===== src/rtl/lc3_pkg.sv =====
// Shared LC-3 definitions: word size, register count, NZP bit positions and
// the condition-code helper used by writeback and the branch unit.
package lc3_pkg;

    localparam int LC3_WORD_W = 16;
    localparam int LC3_NREG   = 8;

    // Bit positions inside the 3-bit {N,Z,P} condition-code vector
    localparam int CC_N = 2;
    localparam int CC_Z = 1;
    localparam int CC_P = 0;

    // Exactly one bit of the result is set for any word
    function automatic logic [2:0] cc_from_word(input logic [LC3_WORD_W-1:0] word);
        logic [2:0] cc;
        cc       = '0;
        cc[CC_N] = word[LC3_WORD_W-1];
        cc[CC_Z] = (word == '0);
        cc[CC_P] = !word[LC3_WORD_W-1] && (word != '0);
        return cc;
    endfunction

endpackage


===== src/rtl/lc3_sb_counter.sv =====
// One scoreboard entry: saturating up/down count of in-flight writes.
//   clk, rst   : clock, synchronous active-high reset
//   inc_i      : an instruction targeting this register was issued
//   dec_i      : a write to this register is retiring
//   flush_i    : clear the count (caller already masks inc/dec under flush)
//   cnt_o      : current in-flight count
//   err_o      : combinational, this cycle overflows or underflows the count
module lc3_sb_counter #(
    parameter int CNT_W = 2
) (
    input  logic             clk,
    input  logic             rst,
    input  logic             inc_i,
    input  logic             dec_i,
    input  logic             flush_i,
    output logic [CNT_W-1:0] cnt_o,
    output logic             err_o
);

    localparam logic [CNT_W-1:0] CNT_MAX = '1;

    logic [CNT_W-1:0] cnt_q, cnt_d;

    always_comb begin
        cnt_d = cnt_q;
        err_o = 1'b0;
        if (flush_i) begin
            cnt_d = '0;
        end else if (inc_i && !dec_i) begin
            if (cnt_q == CNT_MAX) err_o = 1'b1;
            else                  cnt_d = cnt_q + 1'b1;
        end else if (dec_i && !inc_i) begin
            if (cnt_q == '0) err_o = 1'b1;
            else             cnt_d = cnt_q - 1'b1;
        end
        // inc and dec together: paired, count unchanged, never an error
    end

    always_ff @(posedge clk) begin
        if (rst) cnt_q <= '0;
        else     cnt_q <= cnt_d;
    end

    assign cnt_o = cnt_q;

endmodule


===== src/rtl/lc3_regfile_sb.sv =====
// LC-3 register file with write-to-read bypass, per-register pending-write
// scoreboard and NZP condition codes.
//   clk, rst               : clock, synchronous active-high reset
//   wr_en/wr_addr/wr_data  : writeback port; wr_cc also updates nzp
//   rd1_*/rd2_*            : combinational read ports with busy (RAW) flags
//   issue_en/issue_dr      : decode issued a writer of issue_dr
//   issue_full             : issue_dr counter saturated, decode must stall
//   flush                  : squash all in-flight writes
//   nzp                    : registered {N,Z,P}
//   sb_err                 : sticky scoreboard overflow/underflow
module lc3_regfile_sb
    import lc3_pkg::*;
#(
    parameter  int DATA_W = LC3_WORD_W,
    parameter  int NREG   = LC3_NREG,
    parameter  int CNT_W  = 2,
    parameter  bit BYPASS = 1'b1,
    localparam int AW     = $clog2(NREG)
) (
    input  logic              clk,
    input  logic              rst,
    input  logic              wr_en,
    input  logic [AW-1:0]     wr_addr,
    input  logic [DATA_W-1:0] wr_data,
    input  logic              wr_cc,
    input  logic [AW-1:0]     rd1_addr,
    output logic [DATA_W-1:0] rd1_data,
    output logic              rd1_busy,
    input  logic [AW-1:0]     rd2_addr,
    output logic [DATA_W-1:0] rd2_data,
    output logic              rd2_busy,
    input  logic              issue_en,
    input  logic [AW-1:0]     issue_dr,
    output logic              issue_full,
    input  logic              flush,
    output logic [2:0]        nzp,
    output logic              sb_err
);

    localparam logic [CNT_W-1:0] CNT_MAX = '1;
    localparam logic [CNT_W-1:0] CNT_ONE = CNT_W'(1);

    logic [NREG-1:0][DATA_W-1:0] regs_q;
    logic [NREG-1:0][CNT_W-1:0]  cnt;
    logic [NREG-1:0]             cnt_err;
    logic [2:0]                  nzp_q, nzp_d;
    logic                        sb_err_q;

    // Scoreboard entries; flush masks the inc/dec strobes so a squashed
    // write neither decrements nor reports underflow.
    for (genvar i = 0; i < NREG; i++) begin : g_sb
        logic inc, dec;
        assign inc = issue_en && !flush && (issue_dr == AW'(i));
        assign dec = wr_en    && !flush && (wr_addr  == AW'(i));
        lc3_sb_counter #(.CNT_W(CNT_W)) u_cnt (
            .clk     (clk),
            .rst     (rst),
            .inc_i   (inc),
            .dec_i   (dec),
            .flush_i (flush),
            .cnt_o   (cnt[i]),
            .err_o   (cnt_err[i])
        );
    end

    // Generic-width NZP so DATA_W need not match the LC-3 word size
    always_comb begin
        nzp_d       = '0;
        nzp_d[CC_N] = wr_data[DATA_W-1];
        nzp_d[CC_Z] = (wr_data == '0);
        nzp_d[CC_P] = !wr_data[DATA_W-1] && (wr_data != '0);
    end

    always_ff @(posedge clk) begin
        if (rst) begin
            regs_q   <= '0;
            nzp_q    <= 3'b010;
            sb_err_q <= 1'b0;
        end else begin
            if (wr_en) begin
                regs_q[wr_addr] <= wr_data;
                if (wr_cc) nzp_q <= nzp_d;
            end
            sb_err_q <= sb_err_q | (|cnt_err);
        end
    end

    logic hit1, hit2;
    assign hit1 = BYPASS && wr_en && (wr_addr == rd1_addr);
    assign hit2 = BYPASS && wr_en && (wr_addr == rd2_addr);

    assign rd1_data = hit1 ? wr_data : regs_q[rd1_addr];
    assign rd2_data = hit2 ? wr_data : regs_q[rd2_addr];

    // The final outstanding write arriving this cycle is already bypassed
    assign rd1_busy = (cnt[rd1_addr] != '0) && !(hit1 && cnt[rd1_addr] == CNT_ONE);
    assign rd2_busy = (cnt[rd2_addr] != '0) && !(hit2 && cnt[rd2_addr] == CNT_ONE);

    assign issue_full = (cnt[issue_dr] == CNT_MAX);
    assign nzp        = nzp_q;
    assign sb_err     = sb_err_q;

endmodule


===== config.mk =====
export PLATFORM = asap7
export DESIGN_NAME = lc3_regfile_sb
export DESIGN_NICKNAME = d
export VERILOG_FILES = /design/src/rtl/lc3_pkg.sv /design/src/rtl/lc3_sb_counter.sv /design/src/rtl/lc3_regfile_sb.sv
export SDC_FILE = /design/constraint.sdc
export NUM_CORES = 1
export LEC_CHECK = 0
export BUFFER_PORTS_ARGS = -buffer_cell BUFx4_ASAP7_75t_R
export CORE_ASPECT_RATIO = 0.75
export CORE_MARGIN = 1
export CORE_UTILIZATION = 55
export CORNER = TC
export CTS_CLUSTER_DIAMETER = 25
export DETAILED_ROUTE_END_ITERATION = 10
export GPL_ROUTABILITY_DRIVEN = 0
export GPL_TIMING_DRIVEN = 0
export PLACE_DENSITY = 0.78
export SLEW_MARGIN = 40
export SYNTH_ARGS = -nofsm -noshare
export SYNTH_HDL_FRONTEND = slang
export SYNTH_HIERARCHICAL = 1
export SYNTH_MINIMUM_KEEP_SIZE = 0
export SYNTH_SLANG_ARGS = --single-unit

===== constraint.sdc =====
# times in ps, capacitances in fF
create_clock -name clk -period 300 [get_ports clk]
set_input_delay 15 -clock clk [delete_from_list [all_inputs] [get_ports clk]]
set_output_delay 15 -clock clk [all_outputs]
set_load 1 [all_outputs]

# Word-level counts from Yosys, hierarchy flattened

Cells that the tools add are included.

$add $sub $neg: 16
Order comparisons: 5
Eq/ne operators: 43
Mux-type cells: 87
Bitwise operators: 1
Reduce and logical (&&, ||, !) cells: 95

Operator list:

| kind                                                                          | number |
|---|---|
| 128-bit bitwise mux                                                           | 1 |
| 16-bit binary-select mux with 3-bit select                                    | 2 |
| 16-bit two-way mux                                                            | 5 |
| 2-bit two-way mux                                                             | 35 |
| 16-bit demux with 3-bit select                                                | 1 |
| 1-bit logical AND                                                             | 42 |
| 1-bit two-way mux                                                             | 40 |
| 3-bit equality test (second input constant)                                   | 8 |
| 3-bit AND reduction                                                           | 8 |
| 1-bit logical NOT                                                             | 20 |
| 2-bit nonzero test                                                            | 10 |
| 2-bit binary-select mux with 3-bit select                                     | 3 |
| 2-bit equality test (second input constant)                                   | 9 |
| 2-bit by 1-bit adder with 2-bit output (second input constant)                | 8 |
| 16-bit logical NOT                                                            | 1 |
| 2-bit logical NOT                                                             | 8 |
| 3-bit by 4-bit less-than comparator with 1-bit output (second input constant) | 4 |
| 2-bit by 1-bit != test with 1-bit output (second input constant)              | 8 |
| 2-bit != test (second input constant)                                         | 8 |
| 16-bit nonzero test                                                           | 1 |
| 2-bit by 1-bit subtractor with 2-bit output (second input constant)           | 8 |
| 3-bit by 2-bit equality test with 1-bit output (second input constant)        | 4 |
| 8-bit OR reduction                                                            | 1 |
| 3-bit by 1-bit equality test with 1-bit output (second input constant)        | 2 |
| 7 further kinds                                                               | 10 |

Register bits: 148
Input bits: 34
Word-level logic and storage cells: 265

# Logic depth before layout (Yosys ltp)

Gate-level depths: netlist of run 1.

Depth in word-level cells: 10
Depth in mapped cells: 13

# Cells and area by module

The synthesis of run 1 kept the hierarchy.

By module, submodules not included:

| module         | instances | cells an instance | area an instance (sq um) | sequential area each (sq um) |
|---|---|---|---|---|
| lc3_regfile_sb | 1         | 1100              | 133.480                  | 38.491 |
| lc3_sb_counter | 8         | 21                | 2.318                    | 0.583 |

# Worst setup path after synthesis of run 1

No wires, ideal clock.

Kind: input-to-reg
Start: in wr_addr[2]
End: reg sb_err_q (netlist: sb_err)
Setup time: 5.7 ps
Arrival time: 315.0 ps
Required time: 294.3 ps
Slack: -20.7 ps
Stages: 13
Cell sequence: BUFx3 -> NAND2x1 -> OR3x1 -> BUFx3 -> BUFx2 -> NOR2x1 -> INVx1 -> NAND2x1 -> OR3x1 -> AOI21x1 -> OR4x1 -> OR3x1 -> OA21x2

Longest elaborated chain between the ends: 8
Elaborated cells between the ends (all ways): 66
Classes of those cells: 7 x eq/ne; 24 x mux; 1 x bitwise; 34 x reduce/logical

RTL lines:

| element                                                       | RTL line                                   | text |
|---|---|---|
| start, declared                                               | lc3_regfile_sb.sv:23                       | `input logic [AW-1:0] wr_addr,` |
| 3-bit equality test *                                         | lc3_regfile_sb.sv:54                       | `assign dec = wr_en && !flush && (wr_addr == AW'(i));` |
| 1-bit logical AND *                                           | lc3_regfile_sb.sv:54                       |  |
| named net g_sb[5].dec                                         | lc3_regfile_sb.sv:52                       | `logic inc, dec;` |
| 1-bit logical AND / 1-bit logical NOT (equally long branches) | lc3_sb_counter.sv:32, lc3_sb_counter.sv:29 |  |
| 1-bit two-way mux / 1-bit logical AND (equally long branches) | lc3_sb_counter.sv:32, lc3_sb_counter.sv:29 |  |
| 1-bit two-way mux *                                           | lc3_sb_counter.sv:29                       | `end else if (inc_i && !dec_i) begin` |
| 1-bit two-way mux *                                           | lc3_sb_counter.sv:27                       | `if (flush_i) begin` |
| named net cnt_err[5]                                          | lc3_regfile_sb.sv:45                       | `logic [NREG-1:0] cnt_err;` |
| 8-bit OR reduction *                                          | lc3_regfile_sb.sv:84                       | `sb_err_q <= sb_err_q \| (\|cnt_err);` |
| 1-bit OR *                                                    | lc3_regfile_sb.sv:84                       |  |
| end signal, assigned                                          | lc3_regfile_sb.sv:84                       |  |
| end, declared                                                 | lc3_regfile_sb.sv:47                       | `logic sb_err_q;` |

The timed path passes the listed nets; every way through them passes the cells marked *.
A chain may end at the register's enable or synchronous reset.

# Final worst setup path of run 1

Start: reg g_sb[3].u_cnt.cnt_q[0]
End: out rd2_busy

Longest elaborated chain between the ends: 6
Elaborated cells between the ends (all ways): 7
Classes of those cells: 1 x eq/ne; 2 x mux; 4 x reduce/logical

RTL lines:

| element                                        | RTL line             | text |
|---|---|---|
| start, declared                                | lc3_sb_counter.sv:22 | `logic [CNT_W-1:0] cnt_q, cnt_d;` |
| start signal, assigned                         | lc3_sb_counter.sv:41 | `else cnt_q <= cnt_d;` |
| 2-bit binary-select mux with 3-bit select *    | lc3_regfile_sb.sv:97 | `assign rd2_busy = (cnt[rd2_addr] != '0) && !(hit2 && cnt[rd2_addr] == CNT_ONE);` |
| 2-bit two-way mux (not written as such) *      | lc3_regfile_sb.sv:97 |  |
| 2-bit by 1-bit equality test with 1-bit output | lc3_regfile_sb.sv:97 |  |
| 1-bit logical AND                              | lc3_regfile_sb.sv:97 |  |
| 1-bit logical NOT                              | lc3_regfile_sb.sv:97 |  |
| 1-bit logical AND *                            | lc3_regfile_sb.sv:97 |  |
| end, declared                                  | lc3_regfile_sb.sv:31 | `output logic rd2_busy,` |

Mark *: on every way between the ends. The rest lies on a longest branch, timed or not. The select of a mux whose other input is x is not followed.

==> impl_metrics.csv, run 1 <==
group,metric,value,unit
outcome,run_status,"complete, but fails checks",
outcome,violations,"setup timing",
worst_hold_path,hold_path.class,"input pin to register",
floorplan,rows,53,
sta,finalClockSkew,4.70,ps
route,avgRoutedWirePerCell,2.74,µm
route,drc,0,
route,wirelength,4270,µm
route,vias,13100,
placement,place_inst,1437,
cells_and_area,areaGrowthSynthToFinish,16.6,%
synth,netlist_instances,1268,
cells_and_area,fin_cells,1556,
cells_and_area,nets,1471,
setup_path,required,285,ps
sta,min_period,303,ps
global_routing,grt_overflow,0,
synth,ys_warn_count,40,
synth,yosysSeqAreaShare,0.284,
synth,synth_area_leaders,"DFFHQNx1, OA211x2, NAND2x1",
placement,hpwl,3060,µm
clock_network,clkTransAtPathRegs,17,ps
power,seqPwrFrac,0.368,
power,p_leak,176,nW
sta,setup_tns,-7.22,ps
power,internal_power,1.27,mW
setup_path,path_class,"register to primary output",
cells_and_area,antenna_cells,0,
clock_network,clockRootBuffer,"BUFx4",
power,p_switching,0.445,mW
power,clkPwrFrac,0.416,
synth,yosysUniqueCellTypes,31,
setup_path,cp-start-kind,"register",
sta,slew_violations,0,
route,final_antenna_net_count,0,
setup_path,cp-end-kind,"primary output",
power,max-vdd-ir-drop,3.90,mV
synth,synth.cell_area,152,µm²
sta,whs,2.32,ps
sta,relSlewSlack,0.756,
worst_hold_path,worstHoldStart,"wr_data[12]",
setup_path,critPathMaxFanout,6,
floorplan,start_util,0.554,
synth,synth.top_cell.area_share,0.284,
sta,worst_slack,-3.05,ps
clock_network,cts.sinks,148,
synth,ys_ff_latch,148,
floorplan,io_pins,73,
sta,worst_pin_slew,78.0,ps
clock_network,tritoncts,"done",
setup_path,reg2reg_from,"g_sb[2].u_cnt/cnt_o[0]",
sta,final_hold_viol_count,0,
sta,min_period_over_period,1.01,
clock_network,clock_latency,87,ps
setup_path,cp_data_arrival_time,288,ps
sta,rsz0062_at_grt,"true",
global_routing,grt_max_degree,17,
sta,setup_viol,3,
clock_network,h-tree-depth,4,
power,p_comb_frac,0.215,
clock_network,cts_buffer_depth,2,
floorplan,core-area,274,µm²
synth,synth.avg_cell_area,0.120,µm²
floorplan,die_area,348,µm²
clock_network,cts_buffers,17,
cells_and_area,fin_area,177,µm²
route,detail_route.first_pass.iterations,4,
sta,timing.fmax,3300,MHz
power,power_density,9660,mW/mm²
route,vias_per_cell,8.43,
floorplan,die_x,21.2,µm
route,drt_iter0_markers,374,
run,drv_cap,0,
global_routing,grt_pass1_wl,6190,µm
power,swShare,0.260,
placement,port-buffer-count,63,
cells_and_area,final_layout_size_suffix_gt1_frac,0.501,
synth,yosysTopAreaCell,"DFFHQNx1",
floorplan,die_y,16.4,µm
synth,syn_nets,1302,
setup_path,crit_start,"g_sb[3].u_cnt/cnt_o[0]",
global_routing,grt_usage,0.144,
global_routing,grt_pass1_vias,11200,
placement,post_dp_cell_area,162,µm²
-- path summary, 6_finish.rpt --
path	endpoint	slack, ps	depth (start not counted)
setup / recovery	rd2_busy	-3	6
hold / removal	regs_q[92]	2	3
setup reg to reg	sb_err	68	7
hold reg to reg	nzp[2]	77	2
-- metal layers --
| layer | routed length (µm) | up-vias | track usage |
|---|---|---|---|
| M3 | 1950 | 1223 | 0.271 |
| M1 | - | 4732 | - |
| M7 | 0 | - | 0 |
| M4 | 720 | 127 | 0.0533 |
| M5 | 86 | 4 | 0.0219 |
| M2 | 1510 | 7035 | 0.353 |
| M6 | 2 | 2 | 0 |
-- cell families after synthesis --
kind of cell,share of synthesized area
buffers and inverters,0.107
DFF,0.284
and+or+nand+nor,0.284
AOI/OAI and AO/OA,0.309
xor gates and xnor gates,0.0153
-- state kept, by name (all words and copies together), names as in the netlist --
| name | cells |
|---|---|
| g_sb.u_cnt/cnt_o | 16 |
| nzp | 3 |
| regs_q | 128 |
| sb_err | 1 |
-- critical path: stages, from the launching register on --
cell,delay [ps]
DFFHQNx1,66
INVx4,19
NAND2x1,9
OA211x2,35
OR3x1,32
AOI22x1,18
BUFx4f,21
-- synthesized netlist by cell type --
library cell,instances
INVx1,103
OA211x2,273
BUFx6f,8
BUFx4,7
OA21x2,15
BUFx2,78
INVx4,8
OR3x1,92
AOI22x1,2
OAI21x1,1
BUFx3,26
OR4x1,12
AND2x2,38
AND3x1,13
AOI21x1,24
OR5x1,3
AND4x2,2
NOR2x1,9
NAND2x1,292
DFFHQNx1,148
INVx2,11
NAND3x2,2
OR2x2,17
OR4x2,2
XNOR2x1,6
XNOR2x2,8
AOI211x1,5
AND2x4,2
AO31x2,32
BUFx4f,5
AO21x1,24
-- cells in the final DEF, fill, tap and decap left out, types with 2 or more instances in the layout --
master	Yosys	routed
BUFx10	0	19
OR4x2	2	2
BUFx4	7	36
AOI21x1	24	24
AO31x2	32	32
INVx4	8	8
NOR2x2	0	4
OR5x1	3	3
INVx5	0	2
BUFx6f	8	24
OR3x1	92	92
INVx1	103	97
OA211x2	273	273
DFFHQNx1	148	148
AOI22x1	2	2
NOR2x1	9	5
AO21x1	24	24
AND2x4	2	2
BUFx24	0	5
INVx3	0	2
OA21x2	15	15
NAND2x1	292	291
BUFx2	78	91
XNOR2x1	6	6
AND3x1	13	13
AND2x2	38	38
BUFx3	26	96
OR2x2	17	17
NAND3x2	2	2
AOI211x1	5	5
INVx2	11	17
XNOR2x2	8	8
BUFx4f	5	31
OR4x1	12	12
AND4x2	2	2
-- stage by stage --
step	util	worst slack [ps]	power, mW
6_report	0.646	-3.05	1.71
5_1_grt	0.646	-10.0	1.74
4_1_cts	0.632	-2.45	1.69
3_5_place_dp	0.591	-62.3	0.986
3_3_place_gp	0.591	-58.8	0.983
2_1_floorplan	-	1.61	0.897
-- layout make-up --
cell class	instances	area (µm²)
flip-flops and latches	148	43.2
fillers	1381	97.0
multi-input cells	874	92.9
inverters	122	5.93
plain buffers	124	10.6
clock buffers	28	6.52
well taps	106	3.09
repair buffers	150	14.7
clock inverters	4	0.350
-- timing repair --
item / in CTS / in global routing
hold endpoints to repair: 19 / 2
setup endpoints to repair: 26 / 35
hold buffers: 15 / 1
setup buffers: 34 / 37
resized for setup: 13 / 38
pin swaps: 39 / 132
-- power groups by stage --
| stage | sequential [mW] | combinational, mW | clock (mW) |
|---|---|---|---|
| after floorplan | 0.649 | 0.248 | 0 |
| after global placement | 0.651 | 0.332 | 0 |
| after detailed placement | 0.651 | 0.335 | 0 |
| after CTS | 0.632 | 0.345 | 0.711 |
| after global routing | 0.631 | 0.378 | 0.728 |
| final | 0.631 | 0.369 | 0.713 |
(Power assumes the default switching activity.)
==> run 2: changes to the inputs <==
PLACE_DENSITY = 0.75   (was 0.78)
clock period = 280 ps   (was 300 ps; I/O delays follow)
==> impl_metrics.csv, run 2 (synthesized netlist as in run 1, its figures left out) <==
group,metric,value,unit
sta,rsz0062_at_grt,"true",
setup_path,cp-end-kind,"primary output",
clock_network,cts_buffers,17,
sta,worst_slack,-28.4,ps
sta,relSlewSlack,0.751,
cells_and_area,fin_cells,1558,
setup_path,crit_chain,"INVx4 > NAND2x1 > OA211x2 > OR3x1 > AOI22x1 > BUFx4f",
setup_path,worst_r2r_path_depth,7,
cells_and_area,utilization,0.649,
clock_network,clkTransAtPathRegs,17,ps
setup_path,path_class,"register to primary output",
clock_network,tritoncts,"done",
cells_and_area,areaGrowthSynthToFinish,17.1,%
setup_path,r2r-end,"sb_err",
global_routing,grt_overflow,0,
clock_network,clockRootBuffer,"BUFx4",
floorplan,die_x,21.2,µm
global_routing,grt_usage,0.142,
sta,setup_viol,35,
placement,hpwl,3070,µm
placement,place_inst,1437,
clock_network,h-tree-depth,4,
route,avgRoutedWirePerCell,2.69,µm
setup_path,slowest_delay,70,ps
route,vias,13000,
route,final_antenna_net_count,0,
power,power_density,9930,mW/mm²
global_routing,grt_pass1_wl,6130,µm
sta,final_hold_viol_count,0,
sta,whs,2.95,ps
route,vias_per_cell,8.36,
placement,dp_slack,-89.0,ps
placement,port-buffer-count,63,
floorplan,rows,53,
floorplan,die_y,16.4,µm
route,drt_iter0_markers,415,
cells_and_area,largest_register,"regs_q",
cells_and_area,nets,1473,
floorplan,core-area,274,µm²
sta,timing.fmax,3240,MHz
placement,post_dp_cell_area,163,µm²
outcome,violations,"setup timing",
global_routing,grt_max_degree,17,
worst_hold_path,hold_path.class,"input pin to register",
setup_path,cp-endpoint,"rd2_busy",
cells_and_area,fin_area,178,µm²
cells_and_area,mostFrequentLayoutCell,"NAND2x1",
power,p_leak,177,nW
setup_path,required,266,ps
route,wirelength,4180,µm
clock_network,clock_latency,86,ps
sta,min_period,308,ps
setup_path,slowest_stage,"DFFHQNx1",
route,drc,0,
sta,finalClockSkew,4.32,ps
cells_and_area,mostFrequentLayoutCells,"NAND2x1, OA211x2, DFFHQNx1",
run,drv_cap,0,
floorplan,die_area,348,µm²
cells_and_area,final_layout_size_suffix_gt1_frac,0.502,
sta,slew_violations,0,
floorplan,start_util,0.554,
global_routing,grt_pass1_vias,11100,
route,detail_route.first_pass.iterations,4,
outcome,run_status,"complete, but fails checks",
sta,min_period_over_period,1.10,
setup_path,critPathMaxFanout,4,
setup_path,cp-start-kind,"register",
power,max-vdd-ir-drop,4.41,mV
cells_and_area,largest_register_ffs,128,
setup_path,rrSetupSlack,36,ps
setup_path,cp_data_arrival_time,294,ps
cells_and_area,antenna_cells,0,
clock_network,cts_buffer_depth,2,
setup_path,reg2reg_from,"g_sb[4].u_cnt/cnt_o[0]",
clock_network,cts.sinks,148,
sta,worst_pin_slew,79.8,ps
setup_path,crit_start,"g_sb[2].u_cnt/cnt_o[0]",
floorplan,io_pins,73,
==> run 2: worst min-delay path by stage <==
stage,from,endpoint,slack (ps),cells past startpoint
CTS,wr_data[14],regs_q[94],0.07,3
global route,wr_data[13],regs_q[93],0.2,3
finish,wr_data[13],regs_q[93],3,3
detailed placement,rst,nzp[2],52,2
global placement,rst,nzp[2],52,2
floorplan,rst,nzp[2],10,1
==> run 2: timing repair <==
action,in CTS,in global routing
pin swaps,146,100
setup buffers,49,19
resized for setup,68,1
hold buffers,21,0
endpoints found under the hold margin,35,0
endpoints found under the setup margin,36,35
==> run 2: metal layers <==
metal	wire length, µm	GRT usage	share of wire
M2	1560	0.356	0.37
M6	0	0	0
M5	115	0.0280	0.027
M4	673	0.0519	0.16
M7	0	0	0
M3	1840	0.261	0.44
==> run 2: report_power, final <==
group	total, mW	switching [mW]	internal, mW
combinational	0.405	0.192	0.213
clock	0.688	0.279	0.409
sequential	0.675	0.0192	0.656
==> run 2: cell type report <==
cell class,count,area (µm²)
timing repair buffer,152,15.4
clock buffer,23,5.16
fill,1404,96.2
multi-input combinational,874,92.9
clock inverter,9,1.12
inverter,122,5.98
sequential,148,43.2
tap,106,3.09
buffer,124,11.3
==> run 2: critical path: cells and delay by family, from the launching register on <==
family / cells / cell delay (ps)
and+or+nand+nor: 2 / 42
DFF: 1 / 70
AOI/OAI and AO/OA: 2 / 55
buffers and inverters: 2 / 39
==> run 2: through the flow <==
stage / power [mW] / TNS [ps]
after global routing: 1.80 / -669
final: 1.77 / -452
after floorplan: 0.964 / -1.17
after CTS: 1.76 / -485
after global placement: 1.06 / -336
after detailed placement: 1.06 / -347
==> run 3: changes to the inputs <==
CTS_BUF_LIST = BUFx4_ASAP7_75t_R BUFx8_ASAP7_75t_R   (was default)
==> impl_metrics.csv, run 3 (synthesized netlist as in run 1, its figures left out) <==
group,metric,value,unit
clock_network,clockRootBuffer,"BUFx4",
power,power_density,8960,mW/mm²
floorplan,io_pins,73,
route,drc,0,
global_routing,grt_overflow,0,
power,p_leak,173,nW
cells_and_area,largest_register,"regs_q",
sta,worst_pin_slew,75.4,ps
cells_and_area,mostFrequentLayoutCell,"NAND2x1",
placement,hpwl,3070,µm
cells_and_area,fill_cells,1447,
floorplan,die_y,16.4,µm
outcome,run_status,"complete, but fails checks",
floorplan,start_util,0.554,
clock_network,cts.sinks,148,
floorplan,die_area,348,µm²
setup_path,cp-end-kind,"primary output",
sta,relSlewSlack,0.764,
floorplan,die_x,21.2,µm
setup_path,cp-start-kind,"register",
setup_path,slowest_stage,"DFFHQNx1",
route,drt_iter0_markers,450,
setup_path,crit_chain,"INVx4 > NAND2x1 > OA211x2 > OR3x1 > AOI22x1 > BUFx4f",
sta,min_period_over_period,1.08,
global_routing,grt_max_degree,17,
setup_path,slowest_delay,71,ps
setup_path,worst_r2r_path_depth,7,
setup_path,cp_data_arrival_time,289,ps
sta,worst_slack,-23.4,ps
cells_and_area,antenna_cells,0,
global_routing,gr-usage-m2,0.360,
placement,port-buffer-count,63,
sta,final_hold_viol_count,0,
power,max-vdd-ir-drop,3.54,mV
cells_and_area,nets,1467,
route,detail_route.first_pass.iterations,4,
route,final_antenna_net_count,0,
clock_network,clkTransAtPathRegs,21,ps
sta,timing.fmax,3300,MHz
route,wirelength,4150,µm
sta,whs,4.83,ps
cells_and_area,multi_input_area,92.9,µm²
floorplan,core-area,274,µm²
worst_hold_path,hold_path.class,"input pin to register",
global_routing,top_usage_layer,"M2",
cells_and_area,final_layout_size_suffix_gt1_frac,0.500,
sta,min_period,303,ps
route,vias,12900,
sta,slew_violations,0,
placement,dp_slack,-89.0,ps
clock_network,cts_buffers,17,
clock_network,clock_latency,82,ps
sta,setup_viol,35,
global_routing,grt_usage,0.142,
clock_network,tritoncts,"done",
cells_and_area,largest_register_ffs,128,
cells_and_area,fin_cells,1552,
global_routing,grt_pass1_vias,11000,
placement,place_inst,1437,
global_routing,gr-usage-m4,0.0458,
cells_and_area,seq_area,43.2,µm²
route,avgRoutedWirePerCell,2.67,µm
setup_path,path_class,"register to primary output",
outcome,violations,"setup timing",
sta,rsz0062_at_grt,"true",
setup_path,required,266,ps
floorplan,rows,53,
cells_and_area,areaGrowthSynthToFinish,15.7,%
clock_network,h-tree-depth,4,
run,drv_cap,0,
route,vias_per_cell,8.32,
worst_hold_path,min_path_cells,3,
global_routing,globalRoutem3Util,0.259,
clock_network,cts_buffer_depth,2,
sta,finalClockSkew,4.30,ps
cells_and_area,mostFrequentLayoutCells,"NAND2x1, OA211x2, DFFHQNx1",
setup_path,critPathMaxFanout,4,
sta,setup_tns,-314,ps
global_routing,grt_pass1_wl,6090,µm
cells_and_area,utilization,0.641,
## run 3: cell count changes in the layout (fill, tap and decap cells not counted), moves of 2 or more
cell	delta
BUFx8	+16
BUFx2	-8
INVx4	+3
BUFx10	-18
BUFx24	-3
INVx2	+2
## run 3: area by class of cell
cell class | instances | area share
inverters | 122 | 0.0340
clock buffers | 18 | 0.0171
flip-flops and latches | 148 | 0.245
multi-input cells | 874 | 0.528
plain buffers | 124 | 0.0645
repair buffers | 146 | 0.0849
clock inverters | 14 | 0.00854
well taps | 106 | 0.0176
## run 3: path summary, 6_finish.rpt
path                               start  slack [ps]          to
setup / recovery  g_sb[2].u_cnt/cnt_o[0]         -23    rd2_busy
hold / removal                wr_data[1]           5  regs_q[81]
setup reg to reg  g_sb[4].u_cnt/cnt_o[0]          37      sb_err
hold reg to reg                   nzp[2]          76      nzp[2]
## run 3: power by group
group	internal [mW]	total, mW	leakage (nW)	switching [mW]
Clock	0.231	0.500	5.59	0.269
Combinational	0.212	0.403	135	0.191
Sequential	0.654	0.673	32.7	0.0191
## run 3: critical path, delay by kind of cell, from the launching register on
family,cells,cell delay [ps]
flops,1,71
compound gates,2,55
simple gates,2,42
buf+inv,2,38
## run 3: per-stage QoR
stage                     cell area (µm²)  power (mW)
after CTS                             174        1.57
after detailed placement              163        1.06
after floorplan                       153       0.964
final                                 176        1.58
after global routing                  176        1.61
after global placement                163        1.06
## run 3: repair_timing
item	CTS	global route
pin swaps	144	101
hold buffers	14	0
endpoints found under the setup margin	36	35
hold endpoints to repair	19	0
resized for setup	68	1
gates cloned	0	0
setup buffers	52	17
## run 3: routing by layer
layer / wire (µm) / vias to the layer above
M1: - / 4724
M2: 1570 / 6919
M3: 1820 / 1149
M4: 645 / 124
M5: 109 / 2
M6: 0 / 0
M7: 0 / -
